`src/rtl/react_ctrl.sv`:
```
// Reaction-time trial sequencer: random wait, stimulus LED, BCD millisecond
// count until react, with false-start detection.
module react_ctrl #(
    parameter int TICK_DIV    = 100000,
    parameter int MIN_WAIT_MS = 1000,
    parameter int RAND_BITS   = 11
) (
    input  logic        clk,
    input  logic        rst,
    input  logic        start,
    input  logic        react,
    output logic        led,
    output logic [15:0] dat,
    output logic        done,
    output logic        err
);

    localparam int DIV_W  = (TICK_DIV > 1) ? $clog2(TICK_DIV) : 1;
    localparam int WAIT_W = $clog2(MIN_WAIT_MS + (1 << RAND_BITS)) + 1;

    typedef enum logic [2:0] {
        S_IDLE,
        S_WAIT,
        S_MEASURE,
        S_SHOW,
        S_FOUL
    } state_t;

    state_t             state_q, state_d;
    logic               start_q, react_q;
    logic [15:0]        lfsr_q, lfsr_d;
    logic [DIV_W-1:0]   div_q, div_d;
    logic [WAIT_W-1:0]  wait_cnt_q, wait_cnt_d;
    logic               led_q, led_d;
    logic [15:0]        dat_q, dat_d;
    logic               done_q, done_d;
    logic               err_q, err_d;

    logic               start_e, react_e, tick, enter_wait;

    assign led  = led_q;
    assign dat  = dat_q;
    assign done = done_q;
    assign err  = err_q;

    // Decimal increment that ripples the carry digit by digit.
    function automatic logic [15:0] bcd_inc(input logic [15:0] v);
        logic [15:0] r;
        logic        carry;
        r     = v;
        carry = 1'b1;
        for (int i = 0; i < 4; i++) begin
            if (carry) begin
                if (r[4*i +: 4] == 4'd9) begin
                    r[4*i +: 4] = 4'd0;
                end else begin
                    r[4*i +: 4] = r[4*i +: 4] + 4'd1;
                    carry       = 1'b0;
                end
            end
        end
        return r;
    endfunction

    always_comb begin
        start_e    = start & ~start_q;
        react_e    = react & ~react_q;
        lfsr_d     = {lfsr_q[14:0], lfsr_q[15] ^ lfsr_q[13] ^ lfsr_q[12] ^ lfsr_q[10]};
        tick       = (div_q == DIV_W'(TICK_DIV - 1));
        div_d      = tick ? '0 : div_q + DIV_W'(1);
        state_d    = state_q;
        wait_cnt_d = wait_cnt_q;
        led_d      = led_q;
        dat_d      = dat_q;
        done_d     = done_q;
        err_d      = err_q;
        enter_wait = 1'b0;

        case (state_q)
            S_IDLE: begin
                if (start_e) enter_wait = 1'b1;
            end
            S_WAIT: begin
                // A react edge beats an expiry tick landing in the same cycle.
                if (react_e) begin
                    state_d = S_FOUL;
                    err_d   = 1'b1;
                    dat_d   = 16'hFFFF;
                end else if (tick) begin
                    if (wait_cnt_q == WAIT_W'(1)) begin
                        state_d = S_MEASURE;
                        led_d   = 1'b1;
                        dat_d   = 16'h0000;
                        div_d   = '0;
                    end else begin
                        wait_cnt_d = wait_cnt_q - WAIT_W'(1);
                    end
                end
            end
            S_MEASURE: begin
                if (react_e) begin
                    state_d = S_SHOW;
                    led_d   = 1'b0;
                    done_d  = 1'b1;
                end else if (tick) begin
                    if (dat_q == 16'h9999) begin
                        state_d = S_SHOW;
                        led_d   = 1'b0;
                        done_d  = 1'b1;
                    end else begin
                        dat_d = bcd_inc(dat_q);
                    end
                end
            end
            S_SHOW, S_FOUL: begin
                if (start_e) enter_wait = 1'b1;
            end
            default: begin
                state_d = S_IDLE;
            end
        endcase

        if (enter_wait) begin
            state_d    = S_WAIT;
            wait_cnt_d = WAIT_W'(MIN_WAIT_MS) + WAIT_W'(lfsr_q[RAND_BITS-1:0]);
            div_d      = '0;
            led_d      = 1'b0;
            dat_d      = 16'h0000;
            done_d     = 1'b0;
            err_d      = 1'b0;
        end
    end

    // Button history resets high so a button held through reset gives no edge.
    always_ff @(posedge clk) begin
        if (rst) begin
            state_q    <= S_IDLE;
            start_q    <= 1'b1;
            react_q    <= 1'b1;
            lfsr_q     <= 16'hACE1;
            div_q      <= '0;
            wait_cnt_q <= '0;
            led_q      <= 1'b0;
            dat_q      <= 16'h0000;
            done_q     <= 1'b0;
            err_q      <= 1'b0;
        end else begin
            state_q    <= state_d;
            start_q    <= start;
            react_q    <= react;
            lfsr_q     <= lfsr_d;
            div_q      <= div_d;
            wait_cnt_q <= wait_cnt_d;
            led_q      <= led_d;
            dat_q      <= dat_d;
            done_q     <= done_d;
            err_q      <= err_d;
        end
    end

endmodule

```
`config.mk`:
```
export PLATFORM = asap7
export DESIGN_NAME = react_ctrl
export DESIGN_NICKNAME = d
export VERILOG_FILES = /design/src/rtl/react_ctrl.sv
export SDC_FILE = /design/constraint.sdc
export NUM_CORES = 1
export LEC_CHECK = 0
export BUFFER_PORTS_ARGS = -buffer_cell BUFx2_ASAP7_75t_R
export CORE_MARGIN = 2.5
export CORE_UTILIZATION = 60
export CORNER = WC
export DETAILED_ROUTE_END_ITERATION = 8
export PLACE_DENSITY = 0.83
export SYNTH_ARGS = -nofsm -noshare
export SYNTH_HDL_FRONTEND = slang
export SYNTH_SLANG_ARGS = --single-unit
```
`constraint.sdc`:
```
# times in ps, capacitances in fF
create_clock -name clk -period 630 [get_ports clk]
set_clock_uncertainty 5 [all_clocks]
set_input_delay 126 -clock clk [delete_from_list [all_inputs] [get_ports clk]]
set_output_delay 126 -clock clk [all_outputs]
set_load 0.5 [all_outputs]
```
==> results of run 1 <==
registers in the layout (all words and copies together), names as in the netlist:
signal / count
dat: 16
div_q: 17
done: 1
err: 1
led: 1
lfsr_q: 16
react_q: 1
start_q: 1
state_q: 3
wait_cnt_q: 13
cells by family (layout without fill, tap and decap cells):
kind of cell	after synthesis	count (layout)	share of synthesized area (%)
buffers and inverters	75	88	7.801
AOI/OAI and AO/OA	93	93	18.67
DFF	70	70	35.81
xor gates and xnor gates	18	18	5.064
and+or+nand+nor	201	201	32.66
cells in the final DEF, fill, tap and decap left out, types with 2 or more instances in the layout:
master and instances:
XOR2x2 7, AND3x1 38, OR2x2 9, INVx5 2, OA211x2 18, OA21x2 18, OA31x2 2, AND4x1 17
OR5x1 4, BUFx2 38, AO21x1 25, NOR3x1 2, NOR2x1 18, OAI21x1 5, BUFx10 2, NAND2x1 33
AND5x1 4, INVx1 43, OR4x1 23, OR3x1 32, AOI211x1 4, AO32x1 7, AND2x2 20, AOI221x1 2
XNOR2x2 11, DFFHQNx1 70, AOI21x1 7
worst max-delay path, stage by stage, from the launching register on:
cell and delay, ps:
DFFHQNx1 117, OR5x1 78, OR5x1 87, OR4x1 63, AO21x1 32, BUFx2 66, NOR3x1 57, AO32x1 50
routing by layer:
| layer | track usage (%) | wire length [µm] | part of all wire (%) |
|---|---|---|---|
| M5 | 1.479 | 18 | 1.7 |
| M3 | 12.06 | 542 | 51 |
| M4 | 1.397 | 92 | 8.7 |
| M6 | 0 | 0 | 0 |
| M7 | 0 | 0 | 0 |
| M2 | 13.23 | 404 | 38 |
metrics by stage:
step	worst slack, ps	total power (W)	std cells	hold slack [ps]	util, %
final	47.39	0.0002135	540	52.71	66.23
after global routing	32.82	0.0002184	540	43.63	66.23
after CTS	52.77	0.0002137	540	51.21	66.23
after detailed placement	61.27	0.0001405	524	66.53	64.15
after global placement	70.22	0.0001401	524	63.93	64.15
after floorplan	80.02	0.0001386	457	62.36	-
where the power goes:
group | internal, W | switching [W]
combinational | 0.0000120 | 0.0000131
sequential | 0.000107 | 0.00000365
clock | 0.0000374 | 0.0000397
total | 0.000156 | 0.0000565
layout make-up:
type / instances / area, µm² / share of cell area, %
clock buffers: 12 / 1.502 / 2.483
clock inverters: 4 / 0.3937 / 0.6508
inverters: 43 / 1.881 / 3.109
multi-input cells: 312 / 32.15 / 53.15
flip-flops and latches: 70 / 20.41 / 33.74
well taps: 70 / 2.041 / 3.374
repair buffers: 29 / 2.114 / 3.495
worst paths after layout:
path	from	cells after the start	slack [ps]	end
worst max-delay path	div_q[0]	7	47	dat[1]
worst min-delay path	start	2	53	start_q
worst max register to register	div_q[0]	7	47	dat[1]
worst min register to register	lfsr_q[14]	1	53	lfsr_q[15]
==> run metrics, run 1 <==
status=completed; later-pin clock latency in the skew report=100 ps; post-synthesis cell type count=33; Clock Sinks=70; pin count of the biggest net entering global routing=39; Antenna Nets Post-Route=0; Hold-fix buffers, CTS=0; final cycle utilization of the critical path=92.48%; number of H-tree levels=3; Final Slew Violations=0; Pwr per Cell Area=3529 nW/µm²; fin area=between 60 and 70 µm²; maximum vdd drop=1.221 mV; Placer Congestion=0.5573; startpoint types=flop; Worst Hold Class=in -> reg; TNS Setup=0 ps; n_diodes=0; Post-CTS Setup Repair Bufs=0; unrepaired setup endpoints after global routing=false; Post-synth top cells=DFFHQNx1, INVx1, AND3x1; clk root buf=BUFx2; Total Nets Final=469; Max clock buf depth=2; fin crit period=around 580 ps; vias in the first global route=3,679; mean post-synth cell area=between 0.1 and 0.15 µm²; sequential-to-total area share from yosys stat=35.81%; crit path capture type=flop; I/O Pins=23; Synth Instances=about 460; synthesized netlist net count=roughly 460; main flop type after synthesis=DFFHQNx1; DRC Markers=0; Iter 0 DRT Violations=104; GR Overflow Total=0; fmax=1716 MHz; routed vias/inst=approximately 7.7; HPWL after DPL=772.5 µm; first-pass GRT wire length=between 1500 and 2000 µm; Final Setup Violations=0; final WL=1058 µm; DIE WIDTH=14.75 µm; total CTS buffers=9; die area=~220 µm²; DR WL/cell=between 1.5 and 2 µm; Worst-Margin Slew=187.1 ps; DIE HEIGHT=about 15 µm; Max-Cap Viols=0; std cell rows=35; largest area contributor in the netlist=DFFHQNx1; router iterations before antenna repair=4; Synth Cell Area=around 57 µm²; CTS tree=built; Crit Path Class=reg -> reg; Layout area overhead=6.112%; post-synth top area share=35.81%; post_cts resized=0; fillcell total=465; post-place instance area=between 50 and 60 µm²; Synth async-reset ratio=0%; final hold vios=0; crit path DAT=656 ps; Via Count=4,149; Starting Density=~62%; Synth Register Bits=70; CP max FO=21; clock slew at reported path FFs=56 ps; Leak=777.4 nW; Total Routing Usage GR=under 10%; slew margin rel.=41.52%; yosys warns=1; share of cells above drive strength 1=28.30%; WP data required=704 ps; Buffers on Ports=22; Core Region=91.34 µm²; Area contributors post-synth=DFFHQNx1, AND3x1, NAND2x1; top-count cell post-synth=DFFHQNx1
(Power assumes the default switching activity.)
==> inputs of run 2 (changes only) <==
Settings changed: CAP_MARGIN set to 20, CORE_UTILIZATION 60 to 55, PLACE_DENSITY 0.83 to 0.78.
==> run metrics, run 2 (synthesis gave the netlist of run 1 again) <==
status=completed; crit path DAT=658 ps (+2 ps); commonest non-fill, non-tap cell in the layout=DFFHQNx1; router iterations before antenna repair=3 (-1); M3 Resource Use GR=10.86% (-1.2 points); Placer Congestion=0.5585 (+0.22%); vias in the first global route=3,704 (+0.68%); number of H-tree levels=3 (unchanged); Layout area overhead=6.240%; total CTS buffers=9 (unchanged); Max-Cap Viols=0 (unchanged); share of cells above drive strength 1=28.30% (unchanged); M4 WL=64 µm (-30%); DIE HEIGHT=15.18 µm (+2.9%); std cell rows=36 (+2.9%); DRC Markers=0 (unchanged); DIE WIDTH=15.18 µm (+2.9%); placed cells=526 (+0.38%); CP startpoint=div_q[0]; Crit Path Class=reg -> reg; Buffers on Ports=22 (unchanged); most used routing layer=M2; GRT M4 Usage=1.386% (-0.011 points); clock slew at reported path FFs=55 ps (about the same); unrepaired setup endpoints after global routing=false; pin count of the biggest net entering global routing=39 (unchanged); WHS=53.29 ps (+0.5866 ps); power consumption=0.0002137 W (about the same); HPWL after DPL=754.7 µm (-2.3%); WP data required=704 ps (about the same); CTS tree=built; Clock Sinks=70 (unchanged); maximum vdd drop=1.663 mV (+36%); Leak=777.5 nW (about the same); fmax=1712 MHz (-0.23%); final hold vios=0 (unchanged); reg2reg start=div_q[0]; WL M2=432 µm (+6.9%); Worst-Margin Slew=188.2 ps (+1.054 ps); post_cts resized=0 (unchanged); Post-CTS Setup Repair Bufs=0 (unchanged); fin crit period=584.0 ps (+1.352 ps); die area=230.4 µm² (+6.0%); Final Setup Violations=0 (unchanged); final WL=1035 µm (-2.2%); clk root buf=BUFx2; Antenna Nets Post-Route=0 (unchanged); Core Region=98.15 µm² (+7.5%); Largest register FFs=17 (unchanged); routed vias/inst=7.509 (-2.3%); crit path capture type=flop; Hold-fix buffers, CTS=0 (unchanged); DR WL/cell=1.910 µm (-2.5%); GRT M2 Usage=12.55% (-0.68 points); Total Routing Usage GR=5.428% (-0.42 points); Iter 0 DRT Violations=87 (-16%); GR Overflow Total=0 (unchanged); TNS Setup=0 ps (unchanged); n_diodes=0 (unchanged); later-pin clock latency in the skew report=100 ps (about the same); I/O Pins=23 (unchanged); Via Count=4,070 (-1.9%); startpoint types=flop; final cycle utilization of the critical path=92.69% (+0.21 points); CP max FO=21 (unchanged); Worst Hold Class=in -> reg; Final Slew Violations=0 (unchanged); Starting Density=58.08% (-4.3 points); Max clock buf depth=2 (unchanged); Pwr per Cell Area=3528 nW/µm² (about the same); slew margin rel.=41.20% (-0.33 points); Most flops, register=div_q; Total Nets Final=469 (unchanged); Cell Count, Final, Fillers Out=542 (+0.37%); Hold Crit Start=start; M3 wire length=519 µm (-4.2%); first-pass GRT wire length=1695 µm (about the same); most frequent cells in the layout=DFFHQNx1, INVx1, AND3x1, BUFx2, NAND2x1
## run 2: path summary, 6_finish.rpt
| kind | to | slack (ps) | cells after the start |
|---|---|---|---|
| hold reg to reg | lfsr_q[15] | 64 | 1 |
| setup reg to reg | dat[2] | 46 | 7 |
| setup / recovery | dat[2] | 46 | 7 |
| hold / removal | start_q | 53 | 2 |
## run 2: critical path: stages (launching register included)
cell and delay, ps:
DFFHQNx1 117, OR5x1 79, OR5x1 85, OR4x1 62, AO21x1 33, BUFx2 69
NOR3x1 60, AO32x1 50
## run 2: area by class of cell
cell class	count	area, µm²
clock buffer	14	1.691
sequential	70	20.41
inverter	43	1.881
timing repair buffer	29	2.129
tap	72	2.100
fill	520	37.59
clock inverter	2	0.2041
multi-input combinational	312	32.15
## run 2: where the power goes
part,internal (W),switching (W),total (W)
logic,0.0000120,0.0000130,0.0000256
registers,0.000107,0.00000376,0.000111
clock network,0.0000392,0.0000381,0.0000774
## run 2: layer usage
metal	up-vias	part of all wire (%)
M7	-	0
M5	0	1.8
M2	2203	42
M1	1633	-
M6	0	0
M4	30	6.2
M3	204	50
## run 2: stage by stage
stage	worst slack [ps]	area, µm²	utilization (%)
after floorplan	80.02	57.01	-
after detailed placement	63.42	58.67	59.77
final	46.03	60.57	61.71
after global routing	34.97	60.57	61.71
after CTS	54.17	60.57	61.71
after global placement	67.75	58.67	59.77
==> inputs of run 3 (changes only) <==
--- a/config.mk
+++ b/config.mk
@@ -9,2 +9,3 @@
 export CAP_MARGIN = 20
+export CORE_ASPECT_RATIO = 0.5
 export CORE_MARGIN = 2.5
--- a/constraint.sdc
+++ b/constraint.sdc
@@ -5,2 +5,2 @@
 set_output_delay 126 -clock clk [all_outputs]
-set_load 0.5 [all_outputs]
+set_load 10 [all_outputs]
==> run metrics, run 3 (synthesis gave the netlist of run 1 again) <==
final cycle utilization of the critical path=92.86% (+0.17 points); Largest register FFs=17 (unchanged); GR Overflow Total=0 (unchanged); DRC Markers=0 (unchanged); slew margin rel.=25.22% (-16 points); post_cts resized=0 (unchanged); share of cells above drive strength 1=29.35% (+1.1 points); Final Slew Violations=0 (unchanged); later-pin clock latency in the skew report=92 ps (-8 ps); combinational share of power=12.5% (+0.5 points); Sequential Area=20.41 µm² (unchanged); M3 wire length=475 µm (-8.5%); CTS tree=built; fillcell total=513 (-1.3%); WP data required=696 ps (-8 ps); DIE HEIGHT=12.20 µm (-20%); Most flops, register=div_q; Max clock buf depth=2 (unchanged); Hold Crit Start=lfsr_q[14]; Post-Place Worst Slack=50.89 ps (-12.53 ps); Worst-Margin Slew=239.3 ps (+51.13 ps); Total Nets Final=476 (+1.5%); I/O Pins=23 (unchanged); crit path capture type=flop; NetSw=0.00005318 W (-3.1%); Hold-fix buffers, CTS=0 (unchanged); Max-Cap Viols=0 (unchanged); post-route worst setup slack=44.98 ps (-1.054 ps); number of H-tree levels=3 (unchanged); router iterations before antenna repair=4 (+1); most frequent cells in the layout=DFFHQNx1, INVx1, AND3x1, BUFx2, NAND2x1; Final Setup Violations=0 (unchanged); status=completed; DR WL/cell=1.964 µm (+2.8%); WHS=63.24 ps (+9.946 ps); vias in the first global route=3,561 (-3.9%); CP startpoint=div_q[4]; WL M2=452 µm (+4.6%); Antenna Nets Post-Route=0 (unchanged); Util after Layout=62.58% (+0.88 points); cell family with most CP delay=simple AND/OR/NAND/NOR gates; Cell Count, Final, Fillers Out=527 (-2.8%); Total Routing Usage GR=5.272% (-0.16 points); CP max-delay cell=AO21x1; CP max FO=21 (unchanged); placed cells=511 (-2.9%); CP cell instances=OR5x1, OR5x1, OR4x1, AO21x1, BUFx2, NOR3x1, OA211x2; Via Count=4,068 (-0.049%); Layout area overhead=6.035%; n_diodes=0 (unchanged); Crit Path Class=reg -> reg; area occupied by multi-input gates=32.15 µm² (unchanged); routed vias/inst=7.719 (+2.8%); Starting Density=59.02% (+0.94 points); r2r setup slk=45 ps (about the same); M4 WL=90 µm (+41%); Crit path buffers/inverters=1 (unchanged); HPWL after DPL=757.2 µm (+0.33%); Net Sw Frac=24.70% (-0.99 points); final WL=1035 µm (unchanged); CP max stage delay=107 ps (-10 ps); std cell rows=25 (-31%); clock slew at reported path FFs=35 ps (-20 ps); total CTS buffers=9 (unchanged); CP dominant cell by count=OR5x1; first-pass GRT wire length=1690 µm (-0.29%); Placer Congestion=0.5622 (+0.66%); die area=236.6 µm² (+2.7%); Clock Sinks=70 (unchanged); Reg power frac=51.3% (-0.5 points); pin count of the biggest net entering global routing=39 (unchanged); fmax=1709 MHz (-0.18%); TNS Setup=0 ps (unchanged); fin crit period=585.0 ps (+1.054 ps); crit path DAT=651 ps (-7 ps); Post-CTS Setup Repair Bufs=0 (unchanged); Pwr per Cell Area=3563 nW/µm² (+0.99%); final hold vios=0 (unchanged); maximum vdd drop=1.161 mV (-30%); Buffers on Ports=22 (unchanged); DIE WIDTH=19.40 µm (+28%); unrepaired setup endpoints after global routing=false; Iter 0 DRT Violations=105 (+21%); Pint=0.0001614 W (+2.1%); Core Region=96.59 µm² (-1.6%); clk root buf=BUFx4; Worst Hold Class=reg -> reg; commonest non-fill, non-tap cell in the layout=DFFHQNx1; Clk network pwr share=36.1% (about the same); Leak=789.1 nW (+1.5%); startpoint types=flop; reg2reg start=div_q[4]
[run 3: cell types whose count changed in the layout (fill, tap and decap cells not counted)]
cell / change
BUFx10: +1
INVx3: +1
INVx5: -2
BUFx24: -1
BUFx4: +9
BUFx2: -2
BUFx4f: +1
[run 3: final timing paths]
check / endpoint / cells past startpoint
max: dat[12] / 7
min: lfsr_q[15] / 1
max reg2reg: dat[12] / 7
min reg2reg: lfsr_q[15] / 1
[run 3: layer usage]
metal,global-route usage [%],share of wire [%],up-vias
M7,0,0,-
M6,0,0,0
M5,0.9744,1.5,0
M4,1.982,8.7,26
M3,9.555,46,224
M2,12.96,44,2171
M1,-,-,1647
[run 3: per-stage QoR]
stage	power, W	area (µm²)
after floorplan	0.0001391	57.01
after global placement	0.0001412	58.54
after detailed placement	0.0001413	58.54
after CTS	0.0002158	60.45
after global routing	0.0002213	60.45
final	0.0002154	60.45
[run 3: layout make-up]
class,instances,area share (%)
Clock buffer,15,3.039
Clock inverter,1,0.1206
Inverter,43,3.111
Multi-Input combinational cell,312,53.18
Sequential cell,70,33.77
Tap cell,50,2.412
Timing Repair Buffer,36,4.366
[run 3: power by group through the flow]
stage               sequential (W)  combinational (W)  clock [W]
floorplan                 0.000114          0.0000248          0
global placement          0.000115          0.0000266          0
finish                    0.000111          0.0000270  0.0000778
CTS                       0.000111          0.0000268  0.0000784
global route              0.000111          0.0000283  0.0000823
detailed placement        0.000115          0.0000268          0
[run 3: worst reg2reg max path, delay by kind of cell, from the launching register on]
kind                   cells  stage delay, ps
buffers and inverters      1              67
flip-flops                 1              95
AO/OA/AOI/OAI              2             146
AND/OR/NAND/NOR            4             251
